<file path="config.mk">
export PLATFORM = asap7
export DESIGN_NAME = jk_excite_drv
export DESIGN_NICKNAME = d
export VERILOG_FILES = /design/src/rtl/jk_excite_drv.sv
export SDC_FILE = /design/constraint.sdc
export NUM_CORES = 1
export LEC_CHECK = 0
export ABC_AREA = 0
export CAP_MARGIN = 0
export CELL_PAD_IN_SITES_DETAIL_PLACEMENT = 0
export CELL_PAD_IN_SITES_GLOBAL_PLACEMENT = 1
export CORE_UTILIZATION = 45
export CORNER = TC
export DETAILED_ROUTE_END_ITERATION = 16
export DONT_BUFFER_PORTS = 1
export GPL_TIMING_DRIVEN = 0
export PLACE_DENSITY = 0.77
export SLEW_MARGIN = 5
export SYNTH_ARGS = -nofsm -noshare
export SYNTH_HDL_FRONTEND = slang
export SYNTH_SLANG_ARGS = --single-unit
</file>
<file path="constraint.sdc">
# times in ps, capacitances in fF
create_clock -name clk -period 528 [get_ports clk]
set_clock_uncertainty 5 [all_clocks]
set_input_delay 105.6 -clock clk [delete_from_list [all_inputs] [get_ports clk]]
set_output_delay 105.6 -clock clk [all_outputs]
set_load 2 [all_outputs]
</file>
<file path="src/rtl/jk_excite_drv.sv">
// Turns a stream of target Q vectors into J/K drive for an external bank of JK flops,
// then checks the bank's fed-back q against each target and counts mismatches.
module jk_excite_drv #(
    parameter int WIDTH   = 4,
    parameter int DEPTH   = 4,
    parameter int DC_MODE = 0
) (
    input  logic                       clk,
    input  logic                       rst_n,
    input  logic [WIDTH-1:0]           tgt_data,
    input  logic                       tgt_valid,
    output logic                       tgt_ready,
    input  logic [WIDTH-1:0]           q_fb,
    input  logic                       clr_err,
    output logic [WIDTH-1:0]           j,
    output logic [WIDTH-1:0]           k,
    output logic                       drv_valid,
    output logic                       mismatch,
    output logic [7:0]                 err_cnt,
    output logic [$clog2(DEPTH):0]     fifo_count
);
    localparam int AW = $clog2(DEPTH);
    localparam int CW = AW + 1;
    localparam logic DC_BIT = (DC_MODE != 0);

    typedef enum logic [1:0] {IDLE, DRIVE, CHECK} state_t;

    state_t             state_reg, state_next;
    logic [WIDTH-1:0]   mem [DEPTH];
    logic [AW-1:0]      wr_ptr_reg, rd_ptr_reg;
    logic [CW-1:0]      count_reg;
    logic [WIDTH-1:0]   exp_reg;
    logic [WIDTH-1:0]   head;
    logic [WIDTH-1:0]   j_exc, k_exc;
    logic               push, pop, check, miss_now;

    assign tgt_ready  = (count_reg < CW'(DEPTH));
    assign push       = tgt_valid && tgt_ready;
    // The FIFO head is consumed on the edge that leaves IDLE or CHECK.
    assign pop        = (state_reg != DRIVE) && (count_reg != '0);
    assign check      = (state_reg == CHECK);
    assign miss_now   = check && (q_fb != exp_reg);
    assign head       = mem[rd_ptr_reg];
    assign fifo_count = count_reg;

    genvar gi;
    generate
        for (gi = 0; gi < WIDTH; gi++) begin : g_exc
            // Currently-set bits only need K to decide; clear bits only need J.
            assign j_exc[gi] = q_fb[gi] ? DC_BIT     : head[gi];
            assign k_exc[gi] = q_fb[gi] ? ~head[gi]  : DC_BIT;
        end
    endgenerate

    always_comb begin
        state_next = state_reg;
        case (state_reg)
            IDLE:    if (pop) state_next = DRIVE;
            DRIVE:   state_next = CHECK;
            CHECK:   state_next = pop ? DRIVE : IDLE;
            default: state_next = IDLE;
        endcase
    end

    always_ff @(posedge clk) begin
        if (push) mem[wr_ptr_reg] <= tgt_data;
    end

    always_ff @(posedge clk or negedge rst_n) begin
        if (!rst_n) begin
            state_reg  <= IDLE;
            wr_ptr_reg <= '0;
            rd_ptr_reg <= '0;
            count_reg  <= '0;
            exp_reg    <= '0;
            j          <= '0;
            k          <= '0;
            drv_valid  <= 1'b0;
            mismatch   <= 1'b0;
            err_cnt    <= '0;
        end else begin
            state_reg <= state_next;
            if (push) wr_ptr_reg <= wr_ptr_reg + 1'b1;
            if (pop)  rd_ptr_reg <= rd_ptr_reg + 1'b1;
            case ({push, pop})
                2'b10:   count_reg <= count_reg + 1'b1;
                2'b01:   count_reg <= count_reg - 1'b1;
                default: count_reg <= count_reg;
            endcase
            if (pop) exp_reg <= head;
            j         <= pop ? j_exc : '0;
            k         <= pop ? k_exc : '0;
            drv_valid <= pop;
            mismatch  <= miss_now;
            if (clr_err)
                err_cnt <= '0;
            else if (miss_now && err_cnt != 8'hFF)
                err_cnt <= err_cnt + 8'd1;
        end
    end
endmodule

</file>
<file path="asap7_excerpts/config.mk">
# Some lines of asap7/config.mk
# The design's config.mk overrides what is set with ?=.
export DONT_USE_CELLS          = *x1p*_ASAP7* *xp*_ASAP7*
export DONT_USE_CELLS          += SDF* ICG*
export IO_PLACER_H             ?= M4
export IO_PLACER_V             ?= M5
export PLACE_DENSITY ?= 0.60
export MIN_ROUTING_LAYER       ?= M2
export MIN_CLK_ROUTING_LAYER   ?= M4
export MAX_ROUTING_LAYER       ?= M7
</file>
<file path="asap7_excerpts/tech.lef">
# Some lines of asap7/lef/asap7_tech_1x_201209.lef
LAYER M2
  TYPE ROUTING ;
  DIRECTION HORIZONTAL ;
  WIDTH 0.018 ;
  PITCH 0.045 0.036 ;
END M2
LAYER M3
  TYPE ROUTING ;
  DIRECTION VERTICAL ;
  PITCH 0.036 ;
  WIDTH 0.018 ;
END M3
LAYER M4
  TYPE ROUTING ;
  DIRECTION HORIZONTAL ;
  PITCH 0.048 ;
  WIDTH 0.024 ;
END M4
LAYER M5
  TYPE ROUTING ;
  DIRECTION VERTICAL ;
  PITCH 0.048 ;
  WIDTH 0.024 ;
END M5
LAYER M6
  TYPE ROUTING ;
  DIRECTION HORIZONTAL ;
  PITCH 0.064 ;
  WIDTH 0.032 ;
END M6
LAYER M7
  TYPE ROUTING ;
  DIRECTION VERTICAL ;
  PITCH 0.064 ;
  WIDTH 0.032 ;
  TYPE ROUTING ;
  DIRECTION VERTICAL ;
END M7
# Some lines of asap7/lef/asap7sc7p5t_28_R_1x_220121a.lef
SITE asap7sc7p5t
  CLASS CORE ;
  SIZE 0.054 BY 0.270 ;
END asap7sc7p5t
</file>
<file path="asap7_excerpts/setRC.tcl">
# Some lines of asap7/setRC.tcl
# Resistance in kohm and capacitance in fF, per um of wire. Final timing uses extracted values instead.
set_layer_rc -layer M2 -resistance 4.62311E-02 -capacitance 1.84542E-01
set_layer_rc -layer M3 -resistance 3.63251E-02 -capacitance 1.53955E-01
set_layer_rc -layer M4 -resistance 2.03083E-02 -capacitance 1.89434E-01
set_layer_rc -layer M5 -resistance 1.93005E-02 -capacitance 1.71593E-01
set_layer_rc -layer M6 -resistance 1.18619E-02 -capacitance 1.76146E-01
set_layer_rc -layer M7 -resistance 1.25311E-02 -capacitance 1.47030E-01
set_wire_rc -signal -resistance 3.23151E-02 -capacitance 1.73323E-01
set_wire_rc -clock -resistance 5.13971E-02 -capacitance 1.44549E-01
</file>
<file path="asap7_excerpts/cells.lib">
/* Excerpt of the cell library that the flow read, with its values unchanged. It holds, for a
   selection of cell families, the type with the most instances after synthesis of run 1. Some cells
   of the worst setup path after synthesis of run 1 are included. Delay tables are given for some
   arcs of that path, cut to the rows and columns near its slews and loads. Of an arc's conditions,
   only those that set its delay on the path are kept. The other tables are samples, cut to their
   first index points. Units and nominal conditions, the same in each file, are given once. Other
   cells, attributes and tables are omitted. */
/* asap7/lib/NLDM/asap7sc7p5t_AO_RVT_TT_nldm_211120.lib.gz */
library (asap7sc7p5t_AO_RVT_TT_nldm_211120) {
  delay_model : table_lookup;
  capacitive_load_unit (1,ff);
  leakage_power_unit : "1pW";
  time_unit : "1ps";
  voltage_unit : "1V";
  input_threshold_pct_fall : 50;
  input_threshold_pct_rise : 50;
  nom_temperature : 25;
  nom_voltage : 0.7;
  output_threshold_pct_fall : 50;
  output_threshold_pct_rise : 50;
  slew_lower_threshold_pct_fall : 10;
  slew_lower_threshold_pct_rise : 10;
  slew_upper_threshold_pct_fall : 90;
  slew_upper_threshold_pct_rise : 90;
  operating_conditions (PVT_0P7V_25C) {
    process : 1;
    temperature : 25;
    voltage : 0.7;
  }
  lu_table_template (delay_template_7x7_x1) {
    variable_1 : input_net_transition;
    variable_2 : total_output_net_capacitance;
  }
  power_lut_template (power_template_7x7_x1) {
    variable_1 : input_transition_time;
    variable_2 : total_output_net_capacitance;
  }
  cell (AO21x1_ASAP7_75t_R) {
    area : 0.08748;
    leakage_power () {
      value : 121.333;
    }
    pin (Y) {
      direction : output;
      function : "(A1 * A2) + (B)";
      max_capacitance : 46.08;
      timing () {
        related_pin : "A2";
        timing_sense : positive_unate;
        timing_type : combinational;
        cell_fall (delay_template_7x7_x1) {
          index_1 ("5, 10, 20, 40");
          index_2 ("0.72, 1.44");
          values ( \
            "18.8993, 21.9158", \
            "20.3209, 23.341", \
            "23.3386, 26.3504", \
            "28.2761, 31.4172" \
          );
        }
      }
      internal_power () {
        related_pin : "B";
        when : "(!A1 * !A2)";
        rise_power (power_template_7x7_x1) {
          index_1 ("5, 10, 20");
          index_2 ("0.72, 1.44, 2.88");
          values ( \
            "0.101072, 0.105126, 0.108445", \
            "0.096912, 0.100737, 0.104178", \
            "0.092836, 0.0960597, 0.100402" \
          );
        }
      }
    }
    pin (A1) {
      direction : input;
      capacitance : 0.556025;
    }
    pin (A2) {
      direction : input;
      capacitance : 0.57002;
    }
    pin (B) {
      direction : input;
      capacitance : 0.570737;
    }
  }
}
/* asap7/lib/NLDM/asap7sc7p5t_INVBUF_RVT_TT_nldm_220122.lib.gz */
library (asap7sc7p5t_INVBUF_RVT_TT_nldm_211120) {
  cell (INVx1_ASAP7_75t_R) {
    area : 0.04374;
    leakage_power () {
      value : 51.1588;
    }
    pin (Y) {
      direction : output;
      function : "!A";
      max_capacitance : 46.08;
    }
    pin (A) {
      direction : input;
      capacitance : 0.619928;
    }
  }
}
/* asap7/lib/NLDM/asap7sc7p5t_OA_RVT_TT_nldm_211120.lib.gz */
library (asap7sc7p5t_OA_RVT_TT_nldm_211120) {
  lu_table_template (delay_template_7x7_x1) {
    variable_1 : input_net_transition;
    variable_2 : total_output_net_capacitance;
  }
  cell (OA211x2_ASAP7_75t_R) {
    area : 0.11664;
    pin (Y) {
      direction : output;
      function : "(A1 * B * C) + (A2 * B * C)";
      max_capacitance : 92.16;
      timing () {
        related_pin : "B";
        timing_sense : positive_unate;
        timing_type : combinational;
        when : "(A1 * A2 * C)";
        cell_fall (delay_template_7x7_x1) {
          index_1 ("5, 10, 20");
          index_2 ("1.44, 2.88, 5.76");
          values ( \
            "35.09, 39.0991, 45.5272", \
            "36.8354, 40.8781, 47.2683", \
            "40.1358, 44.159, 50.5925" \
          );
        }
      }
    }
    pin (A1) {
      direction : input;
      capacitance : 0.488092;
    }
    pin (A2) {
      direction : input;
      capacitance : 0.516908;
    }
    pin (B) {
      direction : input;
      capacitance : 0.393812;
    }
    pin (C) {
      direction : input;
      capacitance : 0.404454;
    }
  }
}
/* asap7/lib/NLDM/asap7sc7p5t_SEQ_RVT_TT_nldm_220123.lib */
library (asap7sc7p5t_SEQ_RVT_TT_nldm_220123) {
  power_lut_template (passive_power_template_7x1) {
    variable_1 : input_transition_time;
  }
  cell (DFFASRHQNx1_ASAP7_75t_R) {
    area : 0.37908;
    leakage_power () {
      value : 288.555;
    }
    pin (QN) {
      direction : output;
      function : "IQN";
      max_capacitance : 46.08;
    }
    pin (CLK) {
      direction : input;
      capacitance : 0.462899;
      internal_power () {
        when : "(!D * !RESETN * !SETN * !QN)";
        rise_power (passive_power_template_7x1) {
          index_1 ("5, 10");
          values ( \
            "0.267014, 0.264108" \
          );
        }
      }
    }
    pin (D) {
      direction : input;
      capacitance : 0.561679;
    }
    pin (RESETN) {
      direction : input;
      capacitance : 0.73979;
    }
    pin (SETN) {
      direction : input;
      capacitance : 1.07945;
    }
    ff (IQN,IQNN) {
      clear : "!SETN";
      clocked_on : "CLK";
      next_state : "!D";
      preset : "!RESETN";
    }
  }
}
/* asap7/lib/NLDM/asap7sc7p5t_SIMPLE_RVT_TT_nldm_211120.lib.gz */
library (asap7sc7p5t_SIMPLE_RVT_TT_nldm_211120) {
  lu_table_template (delay_template_7x7_x1) {
    variable_1 : input_net_transition;
    variable_2 : total_output_net_capacitance;
  }
  cell (AND4x2_ASAP7_75t_R) {
    area : 0.11664;
    pin (Y) {
      direction : output;
      function : "(A * B * C * D)";
      max_capacitance : 92.16;
      timing () {
        related_pin : "C";
        timing_sense : positive_unate;
        timing_type : combinational;
        cell_fall (delay_template_7x7_x1) {
          index_1 ("10, 20, 40, 80");
          index_2 ("2.88, 5.76, 11.52");
          values ( \
            "22.5934, 27.7368, 37.363", \
            "26.3151, 31.4759, 41.0941", \
            "32.776, 37.9552, 47.6404", \
            "41.8472, 47.1748, 56.9662" \
          );
        }
      }
    }
    pin (A) {
      direction : input;
      capacitance : 0.594102;
    }
    pin (B) {
      direction : input;
      capacitance : 0.551155;
    }
    pin (C) {
      direction : input;
      capacitance : 0.548683;
    }
    pin (D) {
      direction : input;
      capacitance : 0.565816;
    }
  }
  cell (OR4x2_ASAP7_75t_R) {
    area : 0.11664;
    pin (Y) {
      direction : output;
      function : "(A) + (B) + (C) + (D)";
      max_capacitance : 92.16;
      timing () {
        related_pin : "A";
        timing_sense : positive_unate;
        timing_type : combinational;
        cell_fall (delay_template_7x7_x1) {
          index_1 ("5, 10, 20");
          index_2 ("2.88, 5.76, 11.52");
          values ( \
            "45.3534, 52.7577, 64.7591", \
            "46.1792, 53.568, 65.5786", \
            "48.3726, 55.7825, 67.7893" \
          );
        }
      }
    }
    pin (A) {
      direction : input;
      capacitance : 0.594252;
    }
    pin (B) {
      direction : input;
      capacitance : 0.551577;
    }
    pin (C) {
      direction : input;
      capacitance : 0.548324;
    }
    pin (D) {
      direction : input;
      capacitance : 0.565738;
    }
  }
  cell (XNOR2x2_ASAP7_75t_R) {
    area : 0.16038;
    pin (Y) {
      direction : output;
      function : "(A * B) + (!A * !B)";
      max_capacitance : 92.16;
      timing () {
        related_pin : "A";
        timing_sense : negative_unate;
        timing_type : combinational;
        when : "!B";
        cell_fall (delay_template_7x7_x1) {
          index_1 ("5, 10");
          index_2 ("1.44, 2.88");
          values ( \
            "33.7579, 37.3899", \
            "35.4331, 39.0641" \
          );
        }
      }
    }
    pin (A) {
      direction : input;
      capacitance : 0.972655;
    }
    pin (B) {
      direction : input;
      capacitance : 0.940348;
    }
  }
}
</file>
Word-level counts from Yosys, hierarchy flattened
Memories as Yosys holds them, arrays and structs flattened.
Index checks and enable logic that the tools add are counted.
- memories: 1
- output and inout bits: 22
- word-level logic and storage cells: 55
- memory bits (writable): 16
- input bits: 12
- register bits: 31
- memory list (name ; depth ; width ; read ports ; clocked after Yosys merged registers in ; write ports ; line ; source):
    mem ; 4 ; 4 ; 1 ; 0 ; 1 ; 29 ; logic [WIDTH-1:0] mem [DEPTH];
- eq/ne operators: 8
- order comparisons: 1
- add/subtract/negate cells: 5
- bitwise logic cells: 4
- mux-type cells: 18
- reduce and logical (&&, ||, !) cells: 8
- operators by type and width (operator ; number):
    $mux 8 ; 2
    $mux 1 ; 11
    $add 8x1->8 const B ; 1
    $mux 4 ; 2
    $ne 8x8->1 const B ; 1
    $pmux 2 s3 ; 1
    $pmux 3 s2 ; 1
    $add 2x1->2 const B ; 2
    $eq 2x1->1 const B ; 2
    $eq 2x2->1 const B ; 2
    $logic_and 1x1->1 ; 4
    $ne 4x4->1 ; 1
    $not 1->1 ; 4
    $reduce_bool 2->1 ; 2
    $add 3x1->3 const B ; 1
    $lt 3x3->1 const B ; 1
    $reduce_bool 3->1 ; 1
    $sub 3x1->3 const B ; 1
    $logic_not 2->1 ; 1
    $mux 2 ; 1
    $ne 2x1->1 const B ; 1
    $ne 2x2->1 const B ; 1

Logic depth before layout (Yosys ltp)
Gate-level depths: netlist of run 1.
- word-level depth: 5
- mapped depth: 6
- gate-level depth less buffers: 6

Worst setup path before layout of run 1
OpenSTA, ideal clock, no wires.
- path kind: input -> register
- start: input q_fb[0]
- end: register err_cnt[3]
- required time: 514.5 ps
- setup time: 8.5 ps
- arrival: 270.4 ps
- stages: 5
- slack: 244.0 ps
- path buffers: 0
- cells stage by stage: XNOR2x2 -> OR4x2 -> AND4x2 -> AO21x1 -> OA211x2
- longest elaborated chain between the ends: 4
- ends and longest elaborated chain (what ; line ; source):
    from (decl) ; 13 ; input logic [WIDTH-1:0] q_fb,
    $ne 4x4->1 ; 42 ; assign miss_now = check && (q_fb != exp_reg);
    $logic_and 1x1->1 ; 42 ;
    $logic_and 1x1->1 ; 97 ; else if (miss_now && err_cnt != 8'hFF)
    $reduce_bool 2->1 (no source line) ; - ;
    to (signal assigned) ; 98 ; err_cnt <= err_cnt + 8'd1;
    to (decl) ; 19 ; output logic [7:0] err_cnt,
No other way between the ends.
A chain may end at the register's enable or synchronous reset.

Worst setup path in the final report of run 1
- start: register count_reg[2] (netlist: fifo_count[2])
- end: output fifo_count[2]
- RTL lines (what ; line ; source):
    from (decl) ; 31 ; logic [CW-1:0] count_reg;
    from (signal assigned) ; 86 ; 2'b10: count_reg <= count_reg + 1'b1;
    from (signal assigned) ; 87 ; 2'b01: count_reg <= count_reg - 1'b1;
    from (signal assigned) ; 88 ; default: count_reg <= count_reg;
    to (decl) ; 20 ; output logic [$clog2(DEPTH):0] fifo_count
No word-level cell between the ends.

Use of the excerpt's cells after synthesis of run 1
- cells by type (library cell ; number ; area of all instances (um^2)):
    INVx1 ; 43 ; 1.881
    DFFASRHQNx1 ; 31 ; 11.751
    AO21x1 ; 23 ; 2.012
    XNOR2x2 ; 7 ; 1.123
    OA211x2 ; 7 ; 0.816
    AND4x2 ; 1 ; 0.117
    OR4x2 ; 1 ; 0.117
    types not in the excerpt (23) ; 108 ; 13.909
    total ; 221 ; 31.726

Slew, load and delay along the worst setup path after synthesis of run 1
OpenSTA, ideal clock, no wires.
- path kind: input -> register
- arrival at the input port: 105.6 ps
- arc by arc (library cell ; pins ; transitions ; slew at the input (ps) ; fanout ; output load (fF) ; cell delay (ps)):
    XNOR2x2 ; A to Y ; rise to fall ; 0.0 ; 1 ; 0.59 ; 29.9
    OR4x2 ; A to Y ; fall to fall ; 9.2 ; 3 ; 4.65 ; 50.6
    AND4x2 ; C to Y ; fall to fall ; 28.8 ; 3 ; 3.36 ; 30.0
    AO21x1 ; A2 to Y ; fall to fall ; 15.5 ; 1 ; 0.39 ; 20.6
    OA211x2 ; B to Y ; fall to fall ; 8.0 ; 1 ; 0.56 ; 33.7
- arrival: 270.4 ps
- required time: 514.5 ps
- slack: 244.0 ps

==> impl_metrics.json, run 1 <==
{
  "synthArstFlopShare_pct": 66.0,
  "grt_overflow": 0,
  "slowest_delay_ps": 96,
  "endpoint_kind": "output port",
  "avgRoutedWirePerCell_um": 1.43,
  "reg2reg_from": "err_cnt[2]$_DFFE_PN0P_",
  "min_period_ps": 302,
  "grt_max_degree": 32,
  "critPathRequiredTime_ps": 417,
  "start_util_pct": 46.8,
  "dieArea_um2": 108,
  "die_h_um": 10.4,
  "synth_most_common_cell": "INVx1",
  "critical-path-slowest-cell": "DFFASRHQNx1",
  "ys_ff_latch": 47,
  "period_share_pct": 57.2,
  "stdcell_area_um2": 35.4,
  "portBuffers": 0,
  "cts_hold_buf": 0,
  "placed_area_um2": 34.8,
  "cts_tree": "done",
  "power.leakage_nw": 21.8,
  "path_depth": 1,
  "synth_common_cells": "43 x INVx1, 31 x DFFASRHQNx1, 23 x AO21x1",
  "synth_cell_types": 30,
  "postRouteAntennaNets": 0,
  "htree_levels": 2,
  "crit_chain": "INVx1",
  "cts_setup_buffers": 0,
  "cp.arrival_ps": 192,
  "worst_slew_pin_slew_ps": 76.9,
  "ys_seq_area_share_pct": 51.7,
  "hold_ws_ps": 12.1,
  "vias": 1815,
  "synth.top_cells.by_area": "DFFASRHQNx1 37%, DFFHQNx1 15%, AO21x1 6.3%, INVx1 5.9%, NOR2x1 5.5%",
  "nNetsFinal": 270,
  "top_register": "mem",
  "relSlewSlack_pct": 76.0,
  "rr_worst_depth": 5,
  "numCtsBuffers": 5,
  "powerDensity_mw_per_mm2": 13300,
  "drc": 0,
  "grt_pass1_wl_um": 761,
  "track_usage_pct": 5.47,
  "io_pins": 34,
  "run_status": "completed",
  "cp.buffers_inverters": 1,
  "worstSkewPairLatency_ps": 57,
  "clk_pin_slew_worst_paths_ps": 43,
  "largest_reg_flops": 16,
  "ctsRootBufferMaster": "BUFx2",
  "worstPathMaxFanout": 6,
  "r2r_setup_slack_ps": 257,
  "dr.pass1.iters": 4,
  "r2r-end": "err_cnt[5]$_DFFE_PN0P_",
  "antennaDiodeCount": 0,
  "nFillCells": 389,
  "maxSlewViolCount": 0,
  "synth_top_flop_cell": "DFFASRHQNx1",
  "place_congestion": 0.554,
  "synth_top_area_share_pct": 37.0,
  "clock-sinks": 47,
  "viasPerCell": 5.69,
  "syn_inst": 221,
  "rows": 30,
  "drt_iter0_markers": 41,
  "syn_avg_cell_area_um2": 0.144,
  "top_regs": "mem: 16 flops, err_cnt: 8 flops",
  "critPathTopFamily": "flip-flops",
  "die_w_um": 10.4,
  "hold_viol": 0,
  "wirelength_um": 456,
  "start_kind": "register",
  "dp.final_hpwl_um": 344,
  "drive_gt1_share_pct": 19.7,
  "fmax_mhz": 3310,
  "clock_path_buffers": 2,
  "synth.largest_area_cell": "DFFASRHQNx1",
  "final.setup.tns_ps": 0,
  "yosysWarningCount": 1,
  "ir_drop_mv": 2.82,
  "rsz0062_at_grt": "false",
  "syn-cell-area_um2": 31.7,
  "min_path_type": "primary input to asynchronous set/reset pin",
  "cap_violations": 0,
  "setup_viol": 0,
  "area_growth_pct": 11.5,
  "coreArea_um2": 67.8,
  "cts_resized": 0,
  "grt_pass1_vias": 1629,
  "setup.worst_path.class": "register to output port"
}
==> metal layers <==
metal	up-vias	routed length [um]	global-route usage (%)
M1	734	-	-
M2	989	192	13.2
M3	71	205	9.43
M4	21	40	2.37
M5	0	19	2.11
M6	0	0	0
M7	-	0	0
==> layout by cell type (no fill, tap or decap), types with 2 or more instances in the layout <==
master	Yosys	final
AND4x1	2	2
OA211x2	7	7
AND3x1	11	11
AND2x2	3	3
DFFASRHQNx1	31	31
INVx3	0	3
OR3x1	2	2
DFFHQNx1	16	16
XNOR2x1	4	4
OA21x2	12	12
NAND2x1	14	14
OAI21x1	3	3
INVx1	43	43
XNOR2x2	7	7
TIEHIx1	1	31
AO21x1	23	23
OR4x1	4	4
BUFx2	6	11
NOR2x1	20	20
==> per-stage QoR <==
stage                     total power (W)  util (%)  setup slack, ps  cells
after floorplan                  0.000412         -              244    251
after global placement           0.000430      51.3              232    311
after detailed placement         0.000432      51.3              231    311
after CTS                        0.000475      52.2              222    319
after global routing             0.000492      52.2              216    319
final                            0.000471      52.2              226    319
==> worst max-delay path by stage <==
stage / endpoint / from
2_1_floorplan: err_cnt[3]$_DFFE_PN0P_ / q_fb[0]
3_3_place_gp: err_cnt[5]$_DFFE_PN0P_ / q_fb[0]
3_5_place_dp: err_cnt[5]$_DFFE_PN0P_ / q_fb[0]
4_1_cts: fifo_count[2] / fifo_count[2]$_DFFE_PN0P_
5_1_grt: fifo_count[2] / fifo_count[2]$_DFFE_PN0P_
6_report: fifo_count[2] / fifo_count[2]$_DFFE_PN0P_
==> kinds of logic after synthesis <==
| group | share of synthesized area (%) |
|---|---|
| simple gates | 19.1 |
| other cells | 0.138 |
| buf+inv | 7.86 |
| xor+xnor | 6.25 |
| compound gates | 14.9 |
| flops | 51.7 |
==> report_power, final <==
part           switching (W)  leakage (nW)   total, W  internal [W]
clock              0.0000343         0.571  0.0000464     0.0000121
sequential         0.0000389          8.70   0.000211      0.000172
combinational       0.000103          12.5   0.000214      0.000111
==> cell type report <==
| cell class | count | area (um^2) | share of cell area (%) |
|---|---|---|---|
| Tap cell | 60 | 1.75 | 4.95 |
| Multi-Input combinational cell | 122 | 12.8 | 36.1 |
| Clock buffer | 5 | 0.365 | 1.03 |
| Inverter | 44 | 1.97 | 5.56 |
| Buffer | 7 | 0.525 | 1.48 |
| Tie cell | 31 | 1.36 | 3.83 |
| Sequential cell | 47 | 16.4 | 46.4 |
| Clock inverter | 3 | 0.219 | 0.618 |
No activity file was read; power rests on OpenSTA's default activity.
==> run 2, diff against run 1 <==
PLACE_DENSITY = 0.8   (was 0.77)
clock period = 270 ps   (was 528 ps; I/O delays follow)
==> impl_metrics.json, run 2 (synthesis results as in run 1) <==
{
  "cts_tree": "done",
  "io_pins": 34,
  "power.leakage_nw": 23.8,
  "cts_resized": 0,
  "hold_ws_ps": 7.18,
  "dp.cells": 311,
  "worst_slew_pin_slew_ps": 132,
  "top_regs": "mem: 16 flops, err_cnt: 8 flops",
  "slowest_delay_ps": 72,
  "crit_chain": "XNOR2x2 > OR4x2 > NAND2x2 > OR3x1 > AND3x1",
  "period_share_pct": 97.5,
  "portBuffers": 0,
  "dr.pass1.iters": 3,
  "hold_viol": 0,
  "die_w_um": 10.4,
  "min_period_ps": 263,
  "critPathRequiredTime_ps": 303,
  "antennaDiodeCount": 0,
  "ir_drop_mv": 6.01,
  "clk_pin_slew_worst_paths_ps": 41,
  "track_usage_pct": 5.74,
  "dp.final_hpwl_um": 348,
  "worstPathMaxFanout": 6,
  "cp.buffers_inverters": 0,
  "cap_violations": 0,
  "top_register": "mem",
  "run_status": "completed",
  "postRouteAntennaNets": 0,
  "dieArea_um2": 108,
  "vias": 1864,
  "relSlewSlack_pct": 58.8,
  "drt_iter0_markers": 16,
  "htree_levels": 2,
  "coreArea_um2": 67.8,
  "numCtsBuffers": 5,
  "fmax_mhz": 3800,
  "fin_util_pct": 54.5,
  "powerDensity_mw_per_mm2": 25400,
  "start_util_pct": 46.8,
  "min_path_type": "primary input to asynchronous set/reset pin",
  "layout_common_cells": "43 x INVx1, 31 x DFFASRHQNx1, 31 x TIEHIx1, 27 x BUFx2, 23 x AO21x1",
  "die_h_um": 10.4,
  "grt_max_degree": 32,
  "critical-path-slowest-cell": "DFFASRHQNx1",
  "grt_pass1_vias": 1781,
  "viasPerCell": 5.50,
  "clock-sinks": 47,
  "critPathTopFamily": "simple AND/OR/NAND/NOR gates",
  "avgRoutedWirePerCell_um": 1.40,
  "final_cells": 339,
  "drive_gt1_share_pct": 25.4,
  "path_depth": 5,
  "placed_area_um2": 34.8,
  "area_growth_pct": 16.4,
  "worstSkewPairLatency_ps": 56,
  "rows": 30,
  "maxSlewViolCount": 0,
  "setup_viol": 0,
  "largest_reg_flops": 16,
  "nFillCells": 369,
  "place_ws_ps": 6.71,
  "final.setup.worst_slack_ps": 6.82,
  "grt_pass1_wl_um": 811,
  "rr_worst_depth": 5,
  "layout_commonest_cell": "INVx1",
  "nNetsFinal": 290,
  "ctsRootBufferMaster": "BUFx2",
  "rsz0062_at_grt": "true",
  "clock_path_buffers": 2,
  "place_congestion": 0.551,
  "setup.worst_path.class": "register to register",
  "start_kind": "register",
  "cp.arrival_ps": 297,
  "stdcell_area_um2": 36.9,
  "grt_overflow": 0,
  "wirelength_um": 473,
  "drc": 0,
  "endpoint_kind": "register"
}
-- run 2: worst register-to-register path: stages (launching register included) --
cell and delay (ps):
DFFASRHQNx1 72, XNOR2x2 40, OR4x2 52, NAND2x2 26
OR3x1 26, AND3x1 26
-- run 2: path summary, 6_finish.rpt --
kind	startpoint	endpoint	slack, ps
min in group clk	tgt_data[0]	mem[1][0]$_DFFE_PP_	11
worst max register to register	exp_reg[0]$_DFFE_PN0P_	err_cnt[5]$_DFFE_PN0P_	7
max in group asynchronous	rst_n	j[1]$_DFF_PN0_	220
worst max-delay path	exp_reg[0]$_DFFE_PN0P_	err_cnt[5]$_DFFE_PN0P_	7
worst min register to register	mem[3][0]$_DFFE_PP_	mem[3][0]$_DFFE_PP_	58
worst min-delay path	rst_n	state_reg[1]$_DFFE_PN0P_	7
-- run 2: final cells by class --
cell class / instances / area (um^2) / area share [%]
timing repair buffer: 20 / 1.52 / 4.11
tap: 60 / 1.75 / 4.74
clock inverter: 2 / 0.146 / 0.395
tie: 31 / 1.36 / 3.67
buffer: 7 / 0.525 / 1.42
multi-input combinational: 122 / 12.8 / 34.6
inverter: 44 / 1.97 / 5.33
clock buffer: 6 / 0.481 / 1.30
sequential: 47 / 16.4 / 44.5
-- run 2: through the flow --
step	TNS [ps]	total power (W)
after global routing	-0.214	0.000979
after detailed placement	0	0.000844
after global placement	0	0.000839
final	0	0.000937
after CTS	0	0.000942
after floorplan	0	0.000805
-- run 2: repair_timing --
| item | CTS | global route |
|---|---|---|
| hold buffers | 12 | 4 |
| endpoints found under the setup margin | 1 | 2 |
| setup buffers | 2 | 2 |
| hold endpoints to repair | 59 | 4 |
-- run 2: power by group --
part,switching [W],total [W],internal (W)
clock,0.0000652,0.0000940,0.0000288
sequential,0.0000754,0.000411,0.000336
combinational,0.000208,0.000431,0.000223
-- run 2: metal layers --
metal	vias up	GRT usage, %	wire length [um]
M1	774	-	-
M2	1004	13.0	196
M3	64	10.6	212
M4	22	2.88	47
M5	0	1.77	16
M6	0	0	0
M7	-	0	0
==> run 3, diff against run 2 <==
PLACE_DENSITY = 0.77   (was 0.8)
clock period = 250 ps   (was 270 ps; I/O delays follow)
==> impl_metrics.json, run 3 (synthesis results as in run 1) <==
{
  "cts_tree": "done",
  "power.leakage_nw": 26.9,
  "track_usage_pct": 6.08,
  "endpoint_kind": "register",
  "final_cells": 355,
  "place_congestion": 0.543,
  "cap_violations": 0,
  "crit_chain": "OR4x1 > OA211x2 > NAND2x2 > OR3x1 > AND3x1",
  "setup.worst_path.class": "register to register",
  "worstSkewPairLatency_ps": 56,
  "clock-sinks": 47,
  "r2r-end": "err_cnt[5]$_DFFE_PN0P_",
  "critical-path-slowest-cell": "DFFASRHQNx1",
  "final.setup.tns_ps": -57.7,
  "die_w_um": 10.4,
  "clk_pin_slew_worst_paths_ps": 42,
  "layout_common_cells": "43 x INVx1, 31 x DFFASRHQNx1, 31 x TIEHIx1, 24 x BUFx2, 23 x AO21x1",
  "dr.pass1.iters": 4,
  "crit_start": "err_cnt[4]$_DFFE_PN0P_",
  "io_pins": 34,
  "clock_path_buffers": 2,
  "coreArea_um2": 67.8,
  "placed_area_um2": 34.8,
  "start_kind": "register",
  "largest_reg_flops": 16,
  "grt_pass1_vias": 1785,
  "postRouteAntennaNets": 0,
  "place_ws_ps": -11.8,
  "slowest_delay_ps": 83,
  "grt_max_degree": 32,
  "nFillCells": 372,
  "maxSlewViolCount": 0,
  "rows": 30,
  "min_path_type": "primary input to asynchronous set/reset pin",
  "vias": 2013,
  "layout_commonest_cell": "INVx1",
  "period_share_pct": 103,
  "htree_levels": 2,
  "ctsRootBufferMaster": "BUFx2",
  "fin_util_pct": 57.2,
  "rr_worst_depth": 5,
  "min_period_ps": 258,
  "critPathTopFamily": "simple AND/OR/NAND/NOR gates",
  "numCtsBuffers": 5,
  "dp.cells": 311,
  "avgRoutedWirePerCell_um": 1.44,
  "top_register": "mem",
  "dieArea_um2": 108,
  "grt_overflow": 0,
  "reg2reg_from": "err_cnt[4]$_DFFE_PN0P_",
  "top_regs": "mem: 16 flops, err_cnt: 8 flops",
  "portBuffers": 0,
  "stdcell_area_um2": 38.8,
  "drt_iter0_markers": 28,
  "die_h_um": 10.4,
  "worstPathMaxFanout": 5,
  "wirelength_um": 512,
  "nNetsFinal": 306,
  "setup_viol": 19,
  "cp.arrival_ps": 291,
  "rsz0062_at_grt": "true",
  "ir_drop_mv": 6.15,
  "drc": 0,
  "start_util_pct": 46.8,
  "violations": "negative setup slack",
  "relSlewSlack_pct": 57.2,
  "r2r_setup_slack_ps": -8,
  "antennaDiodeCount": 0,
  "drive_gt1_share_pct": 30.8,
  "cp.buffers_inverters": 0,
  "viasPerCell": 5.67,
  "dp.final_hpwl_um": 349,
  "area_growth_pct": 22.3,
  "fmax_mhz": 3880,
  "final.setup.worst_slack_ps": -8.00,
  "worst_slew_pin_slew_ps": 137,
  "powerDensity_mw_per_mm2": 27700,
  "hold_viol": 0,
  "run_status": "finished, violations left",
  "grt_pass1_wl_um": 848,
  "critPathRequiredTime_ps": 283
}
-- run 3: area by class of cell --
cell class / count / area, um^2 / area share, %
Clock inverter: 2 / 0.146 / 0.376
Inverter: 44 / 1.97 / 5.07
Tap cell: 60 / 1.75 / 4.51
Clock buffer: 6 / 0.481 / 1.24
Buffer: 7 / 0.627 / 1.62
Multi-Input combinational cell: 122 / 13.1 / 33.7
Timing Repair Buffer: 36 / 2.97 / 7.66
Sequential cell: 47 / 16.4 / 42.3
Tie cell: 31 / 1.36 / 3.49
-- run 3: stage by stage --
step           hold slack, ps  power [W]
6_report                 1.42    0.00107
5_1_grt                  2.94    0.00112
4_1_cts                  2.17    0.00104
3_5_place_dp             24.4   0.000912
3_3_place_gp             24.3   0.000907
2_1_floorplan            23.8   0.000869
-- run 3: how the worst max path moves through the flow --
| stage | to | slack [ps] | cells past startpoint |
|---|---|---|---|
| CTS | err_cnt[5]$_DFFE_PN0P_ | -9 | 5 |
| detailed placement | err_cnt[3]$_DFFE_PN0P_ | -12 | 5 |
| finish | err_cnt[5]$_DFFE_PN0P_ | -8 | 5 |
| global placement | err_cnt[5]$_DFFE_PN0P_ | -12 | 5 |
| floorplan | err_cnt[3]$_DFFE_PN0P_ | 0.6 | 5 |
| global route | exp_reg[0]$_DFFE_PN0P_ | -18 | 6 |
-- run 3: worst reg2reg max path, delay by kind of cell, from the launching register on --
family          cells  stage delay, ps
flops               1              83
simple gates        4             115
compound gates      1              37
-- run 3: timing repair --
| action | 4_1_cts | 5_1_grt |
|---|---|---|
| hold buffers | 16 | 0 |
| setup endpoints to repair | 27 | 27 |
| endpoints found under the hold margin | 60 | 0 |
| setup buffers | 9 | 10 |
| pin swaps | 2 | 6 |
| gates cloned | 0 | 1 |
| gates resized for setup | 4 | 7 |
-- run 3: layer usage --
metal | share of wire (%) | wire length, um | vias up | GRT usage, %
M1 | - | - | 804 | -
M2 | 39 | 200 | 1104 | 13.3
M3 | 48 | 245 | 81 | 11.7
M4 | 9.8 | 50 | 24 | 2.88
M5 | 3.1 | 16 | 0 | 1.84
M6 | 0 | 0 | 0 | 0
M7 | 0 | 0 | - | 0
-- run 3: power by group --
group	switching (W)	total, W	leakage [nW]	internal [W]
Sequential	0.0000803	0.000443	8.70	0.000363
Combinational	0.000246	0.000530	17.5	0.000284
Clock	0.0000705	0.000102	0.631	0.0000311
Total	0.000396	0.00107	26.9	0.000678
